**src/rtl/demux_1to8_buf_if.sv**
```systemverilog
// Handshake bundle for the buffered 1-to-8 demultiplexer: one producer stream in,
// eight per-channel valid/ready streams out, plus the accepted-word counter.
interface demux_1to8_buf_if #(
    parameter int unsigned WIDTH = 8,
    parameter int unsigned SEL_W = 3,
    parameter int unsigned CNT_W = 16
);
    localparam int unsigned NUM_CH = 2 ** SEL_W;

    logic                    valid_i;
    logic                    ready_o;
    logic [SEL_W-1:0]        sel_i;
    logic [WIDTH-1:0]        data_i;
    logic [NUM_CH-1:0]       ch_valid_o;
    logic [NUM_CH-1:0]       ch_ready_i;
    logic [NUM_CH*WIDTH-1:0] ch_data_o;
    logic [CNT_W-1:0]        count_o;

    // Producer and consumers together form the environment side
    modport master (
        output valid_i, sel_i, data_i, ch_ready_i,
        input  ready_o, ch_valid_o, ch_data_o, count_o
    );

    modport slave (
        input  valid_i, sel_i, data_i, ch_ready_i,
        output ready_o, ch_valid_o, ch_data_o, count_o
    );
endinterface

```
**src/rtl/demux_1to8_buf.sv**
```systemverilog
// Buffered 1-to-8 demultiplexer: steers each accepted word into a one-entry holding
// register per channel, with same-cycle pop/refill bypass and an accepted-word counter.
module demux_1to8_buf #(
    parameter int unsigned WIDTH = 8,
    parameter int unsigned SEL_W = 3,
    parameter int unsigned CNT_W = 16
) (
    input  logic             clk_i,
    input  logic             rst_ni,
    demux_1to8_buf_if.slave  bus
);
    localparam int unsigned NUM_CH = 2 ** SEL_W;

    typedef enum logic {
        ST_EMPTY = 1'b0,
        ST_FULL  = 1'b1
    } ch_state_t;

    ch_state_t               r_state     [NUM_CH];
    ch_state_t               w_state_nxt [NUM_CH];
    logic [WIDTH-1:0]        r_hold      [NUM_CH];
    logic [CNT_W-1:0]        r_count;

    logic [NUM_CH-1:0]       w_full;
    logic [NUM_CH-1:0]       w_pop;
    logic [NUM_CH-1:0]       w_wr;
    logic                    w_ready;
    logic                    w_acc;
    logic [NUM_CH*WIDTH-1:0] w_data_flat;

    // Target slot is free, or its consumer drains it this very cycle
    assign w_ready = ~w_full[bus.sel_i] | bus.ch_ready_i[bus.sel_i];
    assign w_acc   = bus.valid_i & w_ready;

    // Per-channel occupancy, pop and write strobes
    always_comb begin
        w_full = '0;
        w_pop  = '0;
        w_wr   = '0;
        for (int unsigned k = 0; k < NUM_CH; k++) begin
            w_full[k] = (r_state[k] == ST_FULL);
            w_pop[k]  = w_full[k] & bus.ch_ready_i[k];
            w_wr[k]   = w_acc & (bus.sel_i == SEL_W'(k));
        end
    end

    // Channel EMPTY/FULL state registers
    always_ff @(posedge clk_i or negedge rst_ni) begin
        if (!rst_ni) begin
            for (int unsigned k = 0; k < NUM_CH; k++) begin
                r_state[k] <= ST_EMPTY;
            end
        end else begin
            for (int unsigned k = 0; k < NUM_CH; k++) begin
                r_state[k] <= w_state_nxt[k];
            end
        end
    end

    // Channel next-state: a write always wins over a pop on the same channel
    always_comb begin
        for (int unsigned k = 0; k < NUM_CH; k++) begin
            w_state_nxt[k] = r_state[k];
            case (r_state[k])
                ST_EMPTY: begin
                    if (w_wr[k]) begin
                        w_state_nxt[k] = ST_FULL;
                    end
                end
                ST_FULL: begin
                    if (w_pop[k] && !w_wr[k]) begin
                        w_state_nxt[k] = ST_EMPTY;
                    end
                end
                default: w_state_nxt[k] = ST_EMPTY;
            endcase
        end
    end

    // Holding registers keep their word until overwritten, so data is stable while stalled
    always_ff @(posedge clk_i or negedge rst_ni) begin
        if (!rst_ni) begin
            for (int unsigned k = 0; k < NUM_CH; k++) begin
                r_hold[k] <= '0;
            end
        end else begin
            for (int unsigned k = 0; k < NUM_CH; k++) begin
                if (w_wr[k]) begin
                    r_hold[k] <= bus.data_i;
                end
            end
        end
    end

    // Accepted-word counter, wraps naturally at 2**CNT_W
    always_ff @(posedge clk_i or negedge rst_ni) begin
        if (!rst_ni) begin
            r_count <= '0;
        end else if (w_acc) begin
            r_count <= r_count + CNT_W'(1);
        end
    end

    always_comb begin
        w_data_flat = '0;
        for (int unsigned k = 0; k < NUM_CH; k++) begin
            w_data_flat[k*WIDTH +: WIDTH] = r_hold[k];
        end
    end

    assign bus.ready_o    = w_ready;
    assign bus.ch_valid_o = w_full;
    assign bus.ch_data_o  = w_data_flat;
    assign bus.count_o    = r_count;

endmodule

```
**src/flat_wrapper.sv**
```systemverilog
// flat-port wrapper written by rule: the top's interface ports become plain ports
module demux_1to8_buf_flat 
#(
    parameter int unsigned WIDTH = 8,
    parameter int unsigned SEL_W = 3,
    parameter int unsigned CNT_W = 16
)
  (clk_i, rst_ni, bus_valid_i, bus_sel_i, bus_data_i, bus_ch_ready_i, bus_ready_o, bus_ch_valid_o, bus_ch_data_o, bus_count_o);
  demux_1to8_buf_if #(.WIDTH(WIDTH), .SEL_W(SEL_W), .CNT_W(CNT_W)) bus_i ();
  input  logic clk_i;
  input  logic rst_ni;
  input wire logic [$bits(bus_i.valid_i)-1:0] bus_valid_i;
  input wire logic [$bits(bus_i.sel_i)-1:0] bus_sel_i;
  input wire logic [$bits(bus_i.data_i)-1:0] bus_data_i;
  input wire logic [$bits(bus_i.ch_ready_i)-1:0] bus_ch_ready_i;
  output wire logic [$bits(bus_i.ready_o)-1:0] bus_ready_o;
  output wire logic [$bits(bus_i.ch_valid_o)-1:0] bus_ch_valid_o;
  output wire logic [$bits(bus_i.ch_data_o)-1:0] bus_ch_data_o;
  output wire logic [$bits(bus_i.count_o)-1:0] bus_count_o;
  assign bus_i.valid_i = bus_valid_i;
  assign bus_i.sel_i = bus_sel_i;
  assign bus_i.data_i = bus_data_i;
  assign bus_i.ch_ready_i = bus_ch_ready_i;
  assign bus_ready_o = bus_i.ready_o;
  assign bus_ch_valid_o = bus_i.ch_valid_o;
  assign bus_ch_data_o = bus_i.ch_data_o;
  assign bus_count_o = bus_i.count_o;
  demux_1to8_buf #(.WIDTH(WIDTH), .SEL_W(SEL_W), .CNT_W(CNT_W)) u_core (.clk_i(clk_i), .rst_ni(rst_ni), .bus(bus_i));
endmodule
```
**config.mk**
```make
export PLATFORM = asap7
export DESIGN_NAME = demux_1to8_buf_flat
export DESIGN_NICKNAME = d
export VERILOG_FILES = /design/src/rtl/demux_1to8_buf_if.sv /design/src/rtl/demux_1to8_buf.sv /design/src/flat_wrapper.sv
export SDC_FILE = /design/constraint.sdc
export NUM_CORES = 1
export LEC_CHECK = 0
export CORE_MARGIN = 1
export CORE_UTILIZATION = 55
export CORNER = BC
export CTS_CLUSTER_SIZE = 16
export DETAILED_ROUTE_END_ITERATION = 12
export DONT_BUFFER_PORTS = 1
export PLACE_DENSITY = 0.76
export SYNTH_ARGS = -nofsm -noshare
export SYNTH_HDL_FRONTEND = slang
export SYNTH_SLANG_ARGS = --single-unit
```
**constraint.sdc**
```tcl
# times in ps, capacitances in fF
create_clock -name clk_i -period 300 [get_ports clk_i]
set_clock_uncertainty 10 [all_clocks]
set_input_delay 15 -clock clk_i [delete_from_list [all_inputs] [get_ports clk_i]]
set_output_delay 15 -clock clk_i [all_outputs]
set_load 2 [all_outputs]
```
# ---- Word-level counts from Yosys, hierarchy flattened
# Index checks and enable logic that the tools add are counted.
dict set report classes {
  addsub 1
  order_cmp 1
  n_eq_ne 7
  mux 28
  bitwise 27
  reduce_logical 17
}
# cell count
set op_table {}
lappend op_table {{two-way mux 1 bit} 18}
lappend op_table {{bitwise AND 1 bit} 17}
lappend op_table {{adder 16 x 1 -> 16 bit, second input constant} 1}
lappend op_table {{case mux 1 bit (2 select lines)} 8}
lappend op_table {{equality test 3 bit, second input constant} 4}
lappend op_table {{inverter 1 bit} 9}
lappend op_table {{logical AND 1 bit} 8}
lappend op_table {{zero test 1 bit} 8}
lappend op_table {{binary-select mux 1 bit (select 3 bit)} 2}
lappend op_table {{equality test 3 x 2 -> 1 bit, second input constant} 2}
lappend op_table {{less-than comparator 3 x 4 -> 1 bit, second input constant} 1}
lappend op_table {{equality test 3 x 1 -> 1 bit, second input constant} 1}
lappend op_table {{zero test 3 bit} 1}
lappend op_table {{OR 1 bit} 1}
dict set report word_totals {
  ff_bits 88
  inputBits 22
  word_cells 98
}

# ---- Depth between registers and ports, before layout
# Gate-level depths: netlist (run 1).
dict set report logic_depth {
  word_depth 10
  ltp_mapped 10
  depth_no_buf 7
}

# ---- Least setup slack after synthesis (run 1)
# No wires, ideal clock.
dict set report synth_timing {
  path_type {register to register}
  startpoint {register u_core.r_count[1], in the netlist u_core.bus.count_o[1]}
  endpoint {register u_core.r_count[14], in the netlist u_core.bus.count_o[14]}
  setup_ps 14.7
  arrival_ps 192.5
  setup_slack_ps 82.8
  stages_incl_launch_ff 6
  path_cell_list {DFFASRHQNx1 -> OR4x1 -> OR5x1 -> NOR2x1 -> AND5x1 -> XNOR2x2}
}
dict set report synth_between {
  elab_chain_cells 1
}
# element line
set synth_lines {}
lappend synth_lines {{from (decl)} demux_1to8_buf.sv:22} ;# logic [CNT_W-1:0] r_count;
lappend synth_lines {{from (signal assigned)} demux_1to8_buf.sv:100} ;# r_count <= r_count + CNT_W'(1);
lappend synth_lines {{adder 16 x 1 -> 16 bit} demux_1to8_buf.sv:100}
# No other way between the ends.
# A chain may end at the register's enable or synchronous reset.

# ---- Worst setup path after layout (run 1)
dict set report layout_timing {
  startpoint {register u_core.r_state, in the netlist u_core.bus.ch_valid_o[2]}
  endpoint {register u_core.r_count[9], in the netlist u_core.bus.count_o[9]}
}
dict set report layout_between {
  elab_chain_cells 5
}
# element line
set layout_lines {}
lappend layout_lines {{from (decl)} demux_1to8_buf.sv:19} ;# ch_state_t r_state [NUM_CH];
lappend layout_lines {{from (signal, indexed assignment)} demux_1to8_buf.sv:55} ;# r_state[k] <= w_state_nxt[k];
lappend layout_lines {{binary-select mux 1 bit (select 3 bit)} demux_1to8_buf.sv:32} ;# assign w_ready = ~w_full[bus.sel_i] | bus.ch_ready_i[bus.sel_i];
lappend layout_lines {{two-way mux 1 bit (not written as such)} demux_1to8_buf.sv:32}
lappend layout_lines {{inverter 1 bit} demux_1to8_buf.sv:32}
lappend layout_lines {{OR 1 bit} demux_1to8_buf.sv:32}
lappend layout_lines {{named net bus_ready_o} flat_wrapper.sv:16} ;# output wire logic [$bits(bus_i.ready_o)-1:0] bus_ready_o;
lappend layout_lines {{bitwise AND 1 bit} demux_1to8_buf.sv:33} ;# assign w_acc = bus.valid_i & w_ready;
# The timed path passes the listed nets, and every way through them passes these cells. The select of a mux whose other input is x is not followed.

==> results of run 1 <==
-- final cells by class --
type | instances | area (µm²) | share of cell area
Tie cell | 88 | 3.85 | 0.0519
Tap cell | 78 | 2.27 | 0.0307
Clock inverter | 1 | 0.0729 | 0.000983
Multi-Input combinational cell | 210 | 21.6 | 0.292
Clock buffer | 15 | 1.62 | 0.0218
Inverter | 102 | 4.51 | 0.0607
Timing Repair Buffer | 91 | 6.87 | 0.0926
Sequential cell | 88 | 33.4 | 0.450
-- per-stage QoR --
stage / setup WS [ps] / util / hold WS, ps / instances
2_1_floorplan: 82.8 / - / -11.9 / 507
3_3_place_gp: 54.9 / 0.590 / -5.36 / 568
3_5_place_dp: 50.5 / 0.590 / -8.17 / 568
4_1_cts: 36.2 / 0.665 / 2.75 / 673
5_1_grt: 27.9 / 0.665 / 0.590 / 673
6_report: 29.9 / 0.665 / -6.33 / 673
-- final timing paths --
path                                            endpoint  slack [ps]  cells after the start
worst max-delay path               u_core.bus.count_o[9]          30                      9
worst min-delay path            u_core.bus.ch_data_o[37]          -6                      4
worst max register to register     u_core.bus.count_o[9]          30                      9
worst min register to register    u_core.bus.count_o[12]          35                      1
max in group asynchronous       u_core.bus.ch_data_o[38]         230                      4
min in group clk_i               u_core.bus.ch_data_o[5]           4                      5
-- worst min-delay path, stage by stage --
cell and delay (ps):
BUFx2 10, BUFx2 12, BUFx8 15, BUFx8 26
-- state kept, by name, summed over array words and instances (netlist names) --
name and count:
u_core.bus.ch_data_o 64, u_core.bus.count_o 16, u_core.bus.ch_valid_o 8
-- cells in the mapped netlist, types with 6 or more instances --
cell type	count
NOR2x1	61
AND4x1	8
XNOR2x2	12
AND2x2	7
OR4x1	9
AO211x2	6
AO21x1	67
DFFASRHQNx1	88
AND3x1	16
INVx1	99
BUFx6f	15
-- layout by cell type, fill, tap and decap left out, types with 4 or more instances in the layout --
master,count
AO21x1,67
AO211x2,6
DFFASRHQNx1,88
BUFx2,98
OR4x1,9
NOR2x1,61
AND3x1,16
BUFx8,4
AND4x1,8
XNOR2x2,12
AND2x2,7
INVx1,99
TIEHIx1,88
-- per-layer routing --
metal | wire length [µm] | up-vias | global-route usage
M6 | 0 | 0 | 0
M1 | - | 1548 | -
M4 | 196 | 76 | 0.0516
M2 | 433 | 2353 | 0.224
M5 | 60 | 0 | 0.0293
M7 | 0 | - | 0
M3 | 659 | 342 | 0.207
-- where the power goes --
part | internal, mW | switching, mW | leakage (nW) | total (mW)
registers | 0.551 | 0.101 | 10.2 | 0.652
logic | 0.208 | 0.234 | 20.8 | 0.442
clock network | 0.125 | 0.144 | 1.29 | 0.269
total | 0.884 | 0.479 | 32.3 | 1.36
-- kinds of logic (layout without fill, tap and decap cells) --
family,Yosys count,after routing,synth area share
AO/OA/AOI/OAI,81,81,0.131
XOR/XNOR,15,15,0.0395
buffers and inverters,121,209,0.113
flip-flops,88,88,0.537
other,1,88,0.000705
AND/OR/NAND/NOR,114,114,0.178
==> results.yml, run 1 <==
pwr:
  pwr_density_cell_mw_per_mm2: 18400
  ir_drop_mv: 6.83
  power_leakage_nw: 32.3
  power_mw: 1.36
timing:
  setup_tns_ps: 0
  final.min_clock_period_ps: 270
  fmax_ghz: 3.70
  max_slew_margin: 0.506
  hold_viol: 6
  setup_viol: 0
  drv_slew: 0
  fin_hold_ws_ps: -6.33
  worst_pin_slew_ps: 158
  rsz0062_at_grt: "false"
  fin_crit_sh: 0.900
synthesis:
  ys_warn_count: 1
  ys_seq_area_frac: 0.537
  postSynth.asyncResetShare: 1.00
  synth_area_leader_cell: "DFFASRHQNx1"
  netlist_area_um2: 62.1
  synth_seq_cells: 88
  synth_flop_cell: "DFFASRHQNx1"
  netlist_top_cells_area: "DFFASRHQNx1 (54%), AO21x1 (9.4%), NOR2x1 (8.6%)"
  avgSynthCellArea_um2: 0.148
  synth.distinct_cells: 29
  syn_inst: 420
  synth_top_area_frac: 0.537
worst_setup_path:
  worstSetupPathType: "register to register"
  path_max_fanout: 18
  critical_path.max_stage_delay_ps: 46
  cp_slowest_cell: "DFFASRHQNx1"
  cp_common_cell: "BUFx2"
  path_buf_inv: 3
  timing.rr.start: "u_core.bus.ch_valid_o[2]"
  endpoint_kind: "register"
  worstPathCellList: "AND2x2, AO211x2, AO32x1, NAND2x2, INVx2, AND3x1, BUFx2, XNOR2x1, BUFx2"
  cp-start-kind: "register"
  startpoint: "u_core.bus.ch_valid_o[2]"
  path_delay_family: "compound AO/OA/AOI/OAI gates"
  arrival_ps: 297
  critical_path_required_ps: 327
job:
  max_cap_violations: 0
finish:
  n_antenna_cell: 0
  final_area_um2: 74.2
  num-fill-cells: 586
  nNetsFinal: 612
  area_growth_pct: 19.5
  drive_gt1_frac: 0.244
global_routing:
  grt_max_degree: 89
  grt_pass1_wl_um: 2100
  grt.overflow.total: 0
  grt_use_total: 0.104
  grt_pass1_vias: 3983
clocking:
  clkLatencyLatePin_ps: 48
  clockBufferDepth: 2
  holdBufCountCts: 89
  path_clk_slew_ps: 30
  clock_sinks: 88
  cts-root-buf: "BUFx2"
  htree_levels: 3
  numCtsBuffers: 9
  cts_setup_buffers: 0
  cts_tree: "done"
routing:
  drc: 0
  routed_wl_um: 1350
  dr_total_vias: 4319
  ant_nets: 0
  drt_iter0_drc: 146
  firstDrtPassIters: 4
  wl_per_cell_um: 2.01
  routed_via_density: 6.42
floorplan:
  start_util: 0.557
  std_cell_rows: 39
  ios: 111
  die_x_um: 12.6
  core-area_um2: 111
  dieArea_um2: 159
  die_y_um: 12.6
place:
  globalplace.congestion: 0.558
  dp_hpwl_um: 873
  placed_area_um2: 65.8
  io_buffers: 0
outcome:
  status: "finished with violations"
  violations: "hold timing"
hold_path:
  min_path_type: "input pin to asynchronous set/reset pin"
Power figures use the tool's default switching activity.
==> run 2, diff against run 1 <==
--- a/config.mk
+++ b/config.mk
@@ -11,7 +11,7 @@
 export CTS_CLUSTER_SIZE = 16
 export DETAILED_ROUTE_END_ITERATION = 12
 export DONT_BUFFER_PORTS = 1
-export PLACE_DENSITY = 0.76
+export PLACE_DENSITY_LB_ADDON = 0.3
 export SYNTH_ARGS = -nofsm -noshare
 export SYNTH_HDL_FRONTEND = slang
 export SYNTH_SLANG_ARGS = --single-unit
==> results.yml, run 2 (same netlist as run 1, synthesis figures left out) <==
outcome:
  status: "finished clean"
routing:
  ant_nets: 0
  drc: 0
  wl_per_cell_um: 1.95
  drt_iter0_drc: 119
  routed_wl_um: 1320
  routed_via_density: 6.28
  dr_total_vias: 4257
  firstDrtPassIters: 4
worst_setup_path:
  critical_path_required_ps: 327
  endpoint_kind: "register"
  cp_slowest_cell: "DFFASRHQNx1"
  path_max_fanout: 18
  critical_path.max_stage_delay_ps: 47
  rr_worst_depth: 9
  cp-start-kind: "register"
  worstPathCellList: "AND2x2, AO211x2, AO32x1, NAND2x2, INVx2, AND3x1, BUFx2, XNOR2x1, BUFx2"
  worstSetupPathType: "register to register"
  arrival_ps: 296
  r2r_end: "u_core.bus.count_o[9]"
  timing.rr.start: "u_core.bus.ch_valid_o[2]"
  cp_common_cell: "BUFx2"
  reg2reg_slack_ps: 31
finish:
  final_cell_mix: "BUFx2 (103), INVx1 (99), DFFASRHQNx1 (88), TIEHIx1 (88), AO21x1 (67)"
  area_growth_pct: 19.5
  final_area_um2: 74.2
  largest_reg_flops: 64
  fin_cells: 678
  n_antenna_cell: 0
  utilization: 0.666
  drive_gt1_frac: 0.250
  nNetsFinal: 617
  final_common_cell: "BUFx2"
clocking:
  cts_setup_buffers: 0
  clock_sinks: 88
  path_clk_slew_ps: 33
  cts_tree: "done"
  htree_levels: 3
  cts-root-buf: "BUFx2"
  clkLatencyLatePin_ps: 48
  numCtsBuffers: 9
  clockBufferDepth: 2
  holdBufCountCts: 92
hold_path:
  min_path_type: "input pin to register"
  hold_end: "u_core.bus.ch_data_o[26]"
  worstHoldPathCells: 3
  min_from: "bus_sel_i[1]"
place:
  globalplace.congestion: 0.585
  dp_hpwl_um: 857
  dp_cells: 566
  io_buffers: 0
  dp_slack_ps: 51.0
  placed_area_um2: 65.6
pwr:
  power_leakage_nw: 32.2
  power_mw: 1.33
  pwr_density_cell_mw_per_mm2: 17900
  ir_drop_mv: 7.04
timing:
  setup_slack_ps: 30.7
  fin_hold_ws_ps: 4.90
  rsz0062_at_grt: "false"
  setup_tns_ps: 0
  hold_viol: 0
  worst_pin_slew_ps: 118
  fmax_ghz: 3.71
  drv_slew: 0
  setup_viol: 0
  fin_crit_sh: 0.898
  final.min_clock_period_ps: 269
  max_slew_margin: 0.632
floorplan:
  dieArea_um2: 159
  start_util: 0.557
  core-area_um2: 111
  die_y_um: 12.6
  die_x_um: 12.6
  std_cell_rows: 39
  ios: 111
job:
  max_cap_violations: 0
global_routing:
  grt_pass1_wl_um: 2100
  grt_pass1_vias: 4059
  grt.overflow.total: 0
  grt_use_total: 0.103
  grt_max_degree: 89
[run 2: worst max-delay path, delay by kind of cell (launching register included)]
kind                   cells  cell delay [ps]
AO/OA/AOI/OAI              2               60
XOR/XNOR                   1               15
buffers and inverters      3               59
flip-flops                 1               47
AND/OR/NAND/NOR            3               60
[run 2: worst max-delay path by stage]
stage	start	endpoint	slack [ps]
after detailed placement	u_core.bus.ch_valid_o[2]	u_core.bus.count_o[14]	51
final	u_core.bus.ch_valid_o[2]	u_core.bus.count_o[9]	31
after global routing	u_core.bus.ch_valid_o[2]	u_core.bus.count_o[9]	26
after floorplan	u_core.bus.count_o[1]	u_core.bus.count_o[14]	83
after CTS	u_core.bus.ch_valid_o[2]	u_core.bus.count_o[9]	36
after global placement	u_core.bus.ch_valid_o[2]	u_core.bus.count_o[14]	54
[run 2: final cells by class]
type	count	area [µm²]
sequential	88	33.4
multi-input combinational	210	21.6
clock inverter	6	0.496
clock buffer	10	0.889
timing repair buffer	96	7.20
fill	588	37.3
tie	88	3.85
inverter	102	4.51
tap	78	2.27
[run 2: layer usage]
metal | GRT usage | vias to the layer above | routed length, µm
M7 | 0 | - | 0
M6 | 0 | 0 | 0
M5 | 0.0395 | 0 | 69
M4 | 0.0451 | 78 | 183
M3 | 0.209 | 358 | 645
M2 | 0.215 | 2262 | 421
M1 | - | 1559 | -
[run 2: where the power goes]
part | total (mW) | internal, mW | leakage [nW] | switching [mW]
Clock | 0.234 | 0.0765 | 0.978 | 0.158
Sequential | 0.651 | 0.551 | 10.2 | 0.100
Combinational | 0.443 | 0.209 | 21.0 | 0.234
Total | 1.33 | 0.836 | 32.2 | 0.492
